===== src/rtl/sr_latch_driver.sv =====
// Pulse driver for an external SR latch: issues a timed set/reset pulse per
// command, then checks latch feedback and raises a sticky error on mismatch.
module sr_latch_driver #(
  parameter int unsigned PULSE_CYCLES = 2,
  parameter int unsigned GAP_CYCLES   = 1
) (
  input  logic clk,
  input  logic reset,
  input  logic req,
  input  logic req_val,
  input  logic q_fb,
  input  logic q_bar_fb,
  output logic s,
  output logic r,
  output logic busy,
  output logic done,
  output logic err,
  output logic level
);

  typedef enum logic [1:0] {IDLE, PULSE, CHECK, GAP} state_t;

  localparam logic [3:0] PULSE_LOAD = 4'(PULSE_CYCLES - 1);
  localparam logic [3:0] GAP_LOAD   = (GAP_CYCLES > 0) ? 4'(GAP_CYCLES - 1) : 4'd0;

  state_t     r_state, w_state_nxt;
  logic [3:0] r_cnt, w_cnt_nxt;
  logic       r_level, w_level_nxt;
  logic       r_err, w_err_nxt;
  logic       r_s, r_r, r_done;

  always_comb begin
    w_state_nxt = r_state;
    w_cnt_nxt   = r_cnt;
    w_level_nxt = r_level;
    w_err_nxt   = r_err;
    case (r_state)
      IDLE: begin
        if (req) begin
          w_level_nxt = req_val;
          w_cnt_nxt   = PULSE_LOAD;
          w_state_nxt = PULSE;
        end
      end
      PULSE: begin
        if (r_cnt == 4'd0) w_state_nxt = CHECK;
        else               w_cnt_nxt   = r_cnt - 4'd1;
      end
      CHECK: begin
        if ((q_fb != r_level) || (q_bar_fb != ~r_level)) w_err_nxt = 1'b1;
        if (GAP_CYCLES > 0) begin
          w_cnt_nxt   = GAP_LOAD;
          w_state_nxt = GAP;
        end else begin
          w_state_nxt = IDLE;
        end
      end
      GAP: begin
        if (r_cnt == 4'd0) w_state_nxt = IDLE;
        else               w_cnt_nxt   = r_cnt - 4'd1;
      end
      default: w_state_nxt = IDLE;
    endcase
  end

  // s/r/done are registered from the next state so they line up with the state
  // they belong to; s and r derive from one level bit, so they are exclusive.
  always_ff @(posedge clk) begin
    if (reset) begin
      r_state <= IDLE;
      r_cnt   <= '0;
      r_level <= 1'b0;
      r_err   <= 1'b0;
      r_s     <= 1'b0;
      r_r     <= 1'b0;
      r_done  <= 1'b0;
    end else begin
      r_state <= w_state_nxt;
      r_cnt   <= w_cnt_nxt;
      r_level <= w_level_nxt;
      r_err   <= w_err_nxt;
      r_s     <= (w_state_nxt == PULSE) &  w_level_nxt;
      r_r     <= (w_state_nxt == PULSE) & ~w_level_nxt;
      r_done  <= (w_state_nxt == CHECK);
    end
  end

  assign s     = r_s;
  assign r     = r_r;
  assign busy  = (r_state != IDLE);
  assign done  = r_done;
  assign err   = r_err;
  assign level = r_level;

endmodule


===== config.mk =====
export PLATFORM = asap7
export DESIGN_NAME = sr_latch_driver
export DESIGN_NICKNAME = d
export VERILOG_FILES = /design/src/rtl/sr_latch_driver.sv
export SDC_FILE = /design/constraint.sdc
export NUM_CORES = 1
export LEC_CHECK = 0
export BUFFER_PORTS_ARGS = -buffer_cell BUFx2_ASAP7_75t_R
export CORE_UTILIZATION = 40
export CORNER = WC
export CTS_BUF_LIST = BUFx16f_ASAP7_75t_R
export DETAILED_ROUTE_END_ITERATION = 10
export PLACE_DENSITY = 0.63
export SETUP_SLACK_MARGIN = 20.0
export SYNTH_ARGS = -nofsm -noshare
export SYNTH_HDL_FRONTEND = slang
export SYNTH_SLANG_ARGS = --single-unit

===== constraint.sdc =====
# times in ps, capacitances in fF
create_clock -name clk -period 280 [get_ports clk]
set_input_delay 14 -clock clk [delete_from_list [all_inputs] [get_ports clk]]
set_output_delay 14 -clock clk [all_outputs]
set_load 10 [all_outputs]

==> impl_metrics.toml, run 1 <==
[power]
p_total_mw = 0.222
power_leakage_nw = 150
p_per_area_nw_per_um2 = 18700
vdd_drop_max_v = 0.00546

[setup_path]
crit_path_start_kind = "flop"
critPathMaxFanout = 5
worstSetupPathType = "reg2reg"
cp.arrival_ps = 336
cp.required_ps = 324
end_kind = "flop"

[clock_tree]
tritoncts = "built"
clock_latency_ps = 48
clk_path_buf_depth = 2
root_buffer = "BUFx16f"
clk_pin_slew_ps = 12
clock_sinks = 11
htree_levels = 1
cts_made_buffers = 3

[hold_path]
hold_path_class = "in2reg"

[drt]
antenna_left = 0
finalWirelength_um = 145
viasPerCell = 5.04
via_count = 625
drc_errors = 0
drt_iter0_markers = 2
drt_first_pass_iters = 2
wire_per_inst_um = 1.17

[synth]
synth_cell_types = 23
netlist_instances = 68
syn_area_um2 = 8.38
synth.avg_cell_area_um2 = 0.123
yosysWarnings = 1
syn_nets = 74
ys_seq_area_share_pct = 38.3
ys_ff_latch = 11

[job]
maxCapViolCount = 0

[floorplan]
die_area_um2 = 43.3
rows = 16
design.core.area_um2 = 19.6
pin_count = 12
die_h_um = 6.58
die_x_um = 6.58
initial_core_util_pct = 42.8

[timing]
tightest_slew_ps = 91.1
fin_skew_ps = 1.59
finalHoldViolations = 2
fmax_mhz = 3430
worst_slack_ps = -12.0
slew_headroom_pct = 71.5
hold_slack_ps = -0.198
grt_setup_unrepaired = "yes"
setup_violations = 6
slew_violations = 0
period_minus_slack_ps = 292
period_share_pct = 104

[finish]
fin_nets = 99
n_fill_cell = 110
n_antenna_cell = 0
syn2layout_area_growth_pct = 41.6
layout-drive-gt1-share_pct = 44.6
final_util_pct = 60.6

[outcome]
violations = "hold timing, setup timing"
status = "complete, but fails checks"

[global_route]
grt_pass1_vias = 611
track_usage_pct = 4.68
grt_max_degree = 8
overflow = 0
grt_first_pass_wirelength_um = 242

[place]
port_buffers = 11
post-dp-hpwl_um = 108
gp_congestion = 0.504
==> timing repair <==
action | 4_1_cts | 5_1_grt
setup buffers | 5 | 1
setup endpoints to repair | 10 | 12
endpoints found under the hold margin | 0 | 0
hold buffers | 0 | 0
resized for setup | 5 | 2
pin swaps | 7 | 1
==> per-layer routing <==
metal,GRT usage [%],wire (µm),part of all wire (%)
M2,8.39,53,37
M3,9.36,71,49
M4,2.48,14,9.7
M5,2.74,6,4.1
M6,0,0,0
M7,0,0,0
==> path summary, 6_finish.rpt <==
path | slack [ps] | endpoint | from | cells past startpoint
max | -12 | r_state[1] | r_state[0] | 5
min | -0.2 | err | reset | 2
min reg2reg | 80 | err | err | 1
max reg2reg | -12 | r_state[1] | r_state[0] | 5
==> cell usage after synthesis <==
cell type  number  area (µm²)
BUFx2           1      0.0729
NAND2x1         4       0.350
DFFHQNx1       11        3.21
BUFx6f          3       0.437
AO21x2          1       0.102
AND2x2          1      0.0875
OA21x2          3       0.306
AND3x1          8       0.700
NOR2x1          2       0.175
XNOR2x2         1       0.160
AOI21x1         2       0.233
AO21x1          2       0.175
NAND2x2         1       0.146
INVx2           1      0.0583
OA211x2         1       0.117
OR3x1           4       0.350
OR4x1           1       0.102
AOI211x1        2       0.350
AND3x2          1       0.102
INVx1          13       0.569
OAI21x1         3       0.350
AO221x1         1       0.146
OR2x2           1      0.0875
==> sequential cells by signal, summed over array words and instances (netlist names) <==
name and cells:
done 1, err 1, level 1, r 1, r_cnt 4, r_state 2, s 1
==> cells in the final DEF (no fill, tap or decap), drive strengths merged <==
cell,Yosys,layout
BUF,4,27
INV,14,15
DFFHQN,11,11
AND3,9,9
NAND2,5,5
OR3,4,4
OAI21,3,3
OA21,3,3
AO21,3,3
AOI21,2,2
NOR2,2,2
AOI211,2,2
OR4,1,1
OR2,1,1
AO221,1,1
XNOR2,1,1
AND2,1,1
OA211,1,1
==> cell type report <==
type,instances,area [µm²],share of cell area [%]
flip-flops and latches,11,3.21,27.0
multi-input cells,39,4.16,35.0
inverters,14,0.656,5.53
repair buffers,24,1.90,16.0
well taps,32,0.933,7.86
clock inverters,1,0.0583,0.491
clock buffers,3,0.962,8.11
==> critical path, cell delays in order, from the launching register on <==
cell	delay (ps)
DFFHQNx1	98
BUFx3	44
INVx2	14
AND3x4	47
XNOR2x2	55
AND2x2	29
==> power by group <==
group / switching [mW] / internal [mW] / leakage (nW) / total [mW]
sequential: 0.00635 / 0.0503 / 29.5 / 0.0567
combinational: 0.0467 / 0.0427 / 98.8 / 0.0895
clock: 0.0175 / 0.0584 / 21.9 / 0.0760
total: 0.0705 / 0.152 / 150 / 0.222
==> metrics by stage <==
stage,instances,area [µm²],worst slack [ps],hold WS (ps),TNS [ps]
finish,124,11.9,-12.0,-0.198,-36.5
global route,124,11.9,-17.0,1.69,-81.3
CTS,123,11.8,-10.3,0.875,-20.5
detailed placement,114,10.3,-13.3,53.4,-24.3
global placement,114,10.3,-8.38,52.6,-15.3
floorplan,68,8.53,-55.1,39.4,-96.5
==> cell families (layout without fill, tap and decap cells) <==
family	after synthesis	after routing	synth area share, %
xor gates and xnor gates	1	1	1.91
and+or+nand+nor	23	23	25.0
buffers and inverters	18	42	13.6
AOI/OAI and AO/OA	15	15	21.2
DFF	11	11	38.3
(Power assumes the default switching activity.)
==> run 2, diff against run 1 <==
==> constraint.sdc (replaced) <==
# times in ps, capacitances in fF
create_clock -name clk -period 280 [get_ports clk]
set_input_delay 28 -clock clk [delete_from_list [all_inputs] [get_ports clk]]
set_output_delay 28 -clock clk [all_outputs]
set_load 10 [all_outputs]
==> run 2 against run 1 <==
  * The flow finishes with violations (setup timing)
  * Clock power about the same
  * Critical path type unchanged
  * Setup slack better by 3.1 ps
  * Total power increased by 0.18%
  * Core utilization grew 0.37 points
  * First-iteration DRC count is 100% lower
==> impl_metrics.toml, run 2 (synthesis results as in run 1) <==
[finish]
n_antenna_cell = 0
fin_nets = 97
top_regs = "r_cnt: 4 flops, r_state: 2 flops"
final_common_cell = "BUFx2"
layout-drive-gt1-share_pct = 45.6
final_cell_count_no_fill = 122
layout_common_cells = "BUFx2 (14), INVx1 (12), DFFHQNx1 (11), AND3x1 (6), BUFx3 (5)"
syn2layout_area_growth_pct = 42.4
n_fill_cell = 114
largest_reg_flops = 4
regMostFlops = "r_cnt"

[floorplan]
pin_count = 12
design.core.area_um2 = 19.6
die_h_um = 6.58
initial_core_util_pct = 42.8
rows = 16
die_area_um2 = 43.3
die_x_um = 6.58

[place]
port_buffers = 11
placed_cells = 114
gp_congestion = 0.504
post-dp-hpwl_um = 108

[timing]
period_share_pct = 103
finalHoldViolations = 0
fin_skew_ps = 1.59
worst_slack_ps = -8.88
fmax_mhz = 3460
slew_violations = 0
tightest_slew_ps = 81.5
setup_violations = 4
period_minus_slack_ps = 289
hold_slack_ps = 14.3
slew_headroom_pct = 74.5
grt_setup_unrepaired = "yes"

[global_route]
track_usage_pct = 4.64
overflow = 0
grt_first_pass_wirelength_um = 240
grt_pass1_vias = 607
grt_max_degree = 8

[setup_path]
worstSetupPathType = "reg2reg"
end_kind = "flop"
cp.required_ps = 310
crit_path_start_kind = "flop"
r2r_start = "r_state[0]"
worst-r2r-setup-slack_ps = -9
cp.arrival_ps = 318
rr_endpoint = "r_cnt[1]"
critPathMaxFanout = 4
rr_worst_depth = 5

[clock_tree]
tritoncts = "built"
clk_path_buf_depth = 2
clk_pin_slew_ps = 12
clock_sinks = 11
ctsHoldBuffers = 0
root_buffer = "BUFx16f"
htree_levels = 1
clock_latency_ps = 48
cts_made_buffers = 3

[hold_path]
holdPathEnd = "err"
holdPathStages = 2
hold_path_class = "in2reg"
hold_path_startpoint = "reset"

[outcome]
violations = "setup timing"
status = "complete, but fails checks"

[drt]
drt_iter0_markers = 0
wire_per_inst_um = 1.18
antenna_left = 0
drt_first_pass_iters = 1
drc_errors = 0
via_count = 633
finalWirelength_um = 144
viasPerCell = 5.19

[power]
power_leakage_nw = 154
vdd_drop_max_v = 0.00542
p_per_area_nw_per_um2 = 18600

[job]
maxCapViolCount = 0
## run 2: changes by cell type in the layout (fill, tap and decap cells not counted)
cell     delta
AND3x1      -1
BUFx2       -4
BUFx6f      +2
NAND2x2     +1
AND3x2      +1
NAND2x1     -1
## run 2: critical path, cell delays in order (launching register included)
cell      delay, ps
DFFHQNx1         89
BUFx3            45
BUFx6f           29
OR3x1            46
AO221x1          47
INVx1            14
## run 2: final cells by class
type / count / area, µm² / area share [%]
Clock buffer: 3 / 0.962 / 8.06
Clock inverter: 1 / 0.0583 / 0.488
Inverter: 14 / 0.656 / 5.49
Multi-Input combinational cell: 39 / 4.23 / 35.4
Sequential cell: 11 / 3.21 / 26.9
Tap cell: 32 / 0.933 / 7.81
Timing Repair Buffer: 22 / 1.90 / 15.9
## run 2: metal layers
metal | routed length (µm) | track usage (%) | vias to the layer above
M1 | - | - | 264
M2 | 50 | 8.83 | 317
M3 | 68 | 8.83 | 42
M4 | 18 | 2.48 | 10
M5 | 6 | 2.74 | 0
M6 | 0 | 0 | 0
M7 | 0 | 0 | -
## run 2: report_power, final
part	switching, mW	total, mW	leakage, nW	internal, mW
clock	0.0176	0.0760	21.9	0.0584
sequential	0.00569	0.0561	29.5	0.0503
combinational	0.0474	0.0905	102	0.0430
total	0.0706	0.223	154	0.152
## run 2: worst max path at each step
| stage | from | endpoint | slack [ps] | depth (start not counted) |
|---|---|---|---|---|
| after global placement | r_state[0] | r_cnt[1] | -8 | 4 |
| after floorplan | r_state[1] | r_cnt[3] | -55 | 6 |
| after detailed placement | r_state[0] | r_cnt[1] | -13 | 4 |
| after global routing | r_state[0] | r_cnt[1] | -14 | 5 |
| after CTS | r_state[0] | r_cnt[1] | -7 | 5 |
| final | r_state[0] | r_cnt[1] | -9 | 5 |
## run 2: per-stage QoR
stage               area, µm²  utilization, %  setup TNS, ps  power, mW  setup WS [ps]
floorplan                8.53               -          -96.5      0.126          -55.1
global placement         10.3            52.4          -15.3      0.134          -8.38
detailed placement       10.3            52.4          -24.3      0.134          -13.3
CTS                      11.9            60.6          -23.1      0.223          -7.38
global route             11.9            60.9          -48.3      0.229          -14.2
finish                   11.9            60.9          -27.1      0.223          -8.88
## run 2: timing repair
item	4_1_cts	5_1_grt
resized for setup	12	1
pin swaps	10	2
setup buffers	4	0
setup endpoints to repair	11	11
==> run 3, diff against run 2 <==
--- a/config.mk
+++ b/config.mk
@@ -11,6 +11,7 @@
 export CTS_BUF_LIST = BUFx16f_ASAP7_75t_R
 export DETAILED_ROUTE_END_ITERATION = 10
 export PLACE_DENSITY = 0.63
+export REMOVE_ABC_BUFFERS = 1
 export SETUP_SLACK_MARGIN = 20.0
 export SYNTH_ARGS = -nofsm -noshare
 export SYNTH_HDL_FRONTEND = slang
==> run 3 against run 2 <==
  * The flow still finishes with violations (setup timing)
  * Wire length shrank 3.5%
  * First-iteration DRC count grew 6
  * Sequential power is essentially flat
  * Critical path type is now reg2out
  * Via count shrank 7.7%
==> impl_metrics.toml, run 3 (synthesis results as in run 1) <==
[finish]
n_antenna_cell = 0
largest_reg_flops = 4
fin_nets = 99
final_util_pct = 61.8
syn2layout_area_growth_pct = 44.4
regMostFlops = "r_cnt"
n_fill_cell = 100
final_common_cell = "BUFx2"
layout_common_cells = "BUFx2 (15), INVx1 (13), DFFHQNx1 (11), AND3x1 (6)"
top_regs = "r_cnt: 4 flops, r_state: 2 flops"
layout-drive-gt1-share_pct = 44.6

[power]
vdd_drop_max_v = 0.00621
comb_power_share_pct = 41.0
swShare_pct = 31.4
p_per_area_nw_per_um2 = 18500
internal_power_mw = 0.153
pwr-share-clk_pct = 34.1
p_seq_share_pct = 25.0
p_sw_mw = 0.0701
power_leakage_nw = 159

[clock_tree]
root_buffer = "BUFx16f"
clk_pin_slew_ps = 12
cts_made_buffers = 3
clk_path_buf_depth = 2
htree_levels = 1
tritoncts = "built"
clock_sinks = 11
ctsHoldBuffers = 0
clock_latency_ps = 49

[timing]
tightest_slew_ps = 81.1
setup_violations = 1
slew_headroom_pct = 74.7
period_share_pct = 100
fin_skew_ps = 1.53
grt_setup_unrepaired = "yes"
worst_slack_ps = -0.967
fmax_mhz = 3560
period_minus_slack_ps = 281
finalHoldViolations = 0
slew_violations = 0

[place]
post-dp-hpwl_um = 109
port_buffers = 11
gp_congestion = 0.500
dpl_worst_slack_ps = 2.64

[hold_path]
hold_path_class = "in2reg"
holdPathEnd = "err"
holdPathStages = 2
hold_path_startpoint = "reset"

[global_route]
use_m3_pct = 8.01
grt_pass1_vias = 585
grt_first_pass_wirelength_um = 239
grtUsagem2_pct = 8.46
grtUsagem4_pct = 4.36
track_usage_pct = 4.62
grt_busiest_layer = "M2"
overflow = 0
grt_max_degree = 8

[setup_path]
rr_worst_depth = 6
end_kind = "primary output"
worstSetupPathType = "reg2out"
r2r_start = "r_state[0]"
rr_endpoint = "r"
cp.required_ps = 252
crit_path_start_kind = "flop"
cp.arrival_ps = 253
crit_start = "r_state[0]"
worst-r2r-setup-slack_ps = 0.9
critPathMaxFanout = 6

[drt]
via_count = 584
wire_per_inst_um = 1.12
finalWirelength_um = 139
drc_errors = 0
drt_first_pass_iters = 2
viasPerCell = 4.71
drt_iter0_markers = 6
antenna_left = 0

[floorplan]
rows = 16
die_x_um = 6.58
design.core.area_um2 = 19.6
pin_count = 12
die_area_um2 = 43.3
die_h_um = 6.58
initial_core_util_pct = 42.8

[outcome]
violations = "setup timing"
status = "complete, but fails checks"

[job]
maxCapViolCount = 0
run 3: changes by cell type in the layout (fill, tap and decap cells not counted), sizes merged:
cell  previous run  this run
BUF             25        27
run 3: layout make-up:
cell class                      instances  area [µm²]  share of cell area [%]
Timing Repair Buffer                   24        2.14                    17.7
Clock inverter                          1      0.0583                   0.482
Multi-Input combinational cell         39        4.17                    34.5
Sequential cell                        11        3.21                    26.5
Tap cell                               32       0.933                    7.71
Clock buffer                            3       0.962                    7.95
Inverter                               14       0.627                    5.18
run 3: worst max-delay path by stage:
stage / slack, ps / cells past startpoint / end
after floorplan: -57 / 4 / r_cnt[3]
after global placement: 6 / 5 / r_cnt[1]
after detailed placement: 3 / 5 / r_cnt[1]
after CTS: -2 / 4 / busy
after global routing: -8 / 4 / busy
final: -1 / 4 / busy
run 3: timing repair:
| action | 4_1_cts | 5_1_grt |
|---|---|---|
| setup endpoints to repair | 9 | 11 |
| setup buffers | 4 | 1 |
| pin swaps | 5 | 4 |
| resized for setup | 6 | 7 |
run 3: critical path, cell delays in order, from the launching register on:
cell and delay [ps]:
DFFHQNx1 77, BUFx6f 37, NAND2x2 20, BUFx3 35, BUFx6f 33
run 3: power by group through the flow:
stage | combinational (mW) | sequential [mW] | clock (mW)
floorplan | 0.0573 | 0.0591 | 0
global placement | 0.0794 | 0.0564 | 0
detailed placement | 0.0792 | 0.0565 | 0
CTS | 0.0878 | 0.0558 | 0.0765
global route | 0.0950 | 0.0563 | 0.0785
finish | 0.0915 | 0.0558 | 0.0761
run 3: per-stage QoR:
stage	TNS [ps]	hold WS [ps]	cells	power, mW	instance area [µm²]
after detailed placement	0	67.2	115	0.136	10.3
after global routing	-23.4	16.9	124	0.230	12.1
after floorplan	-250	19.3	64	0.116	7.87
final	-0.967	14.4	124	0.223	12.1
after CTS	-1.51	15.6	123	0.220	11.8
after global placement	0	67.8	115	0.136	10.3
run 3: layer usage:
metal / up-vias / routed length (µm)
M1: 268 / -
M2: 283 / 56
M3: 25 / 62
M4: 8 / 17
M5: 0 / 3
M6: 0 / 0
M7: - / 0
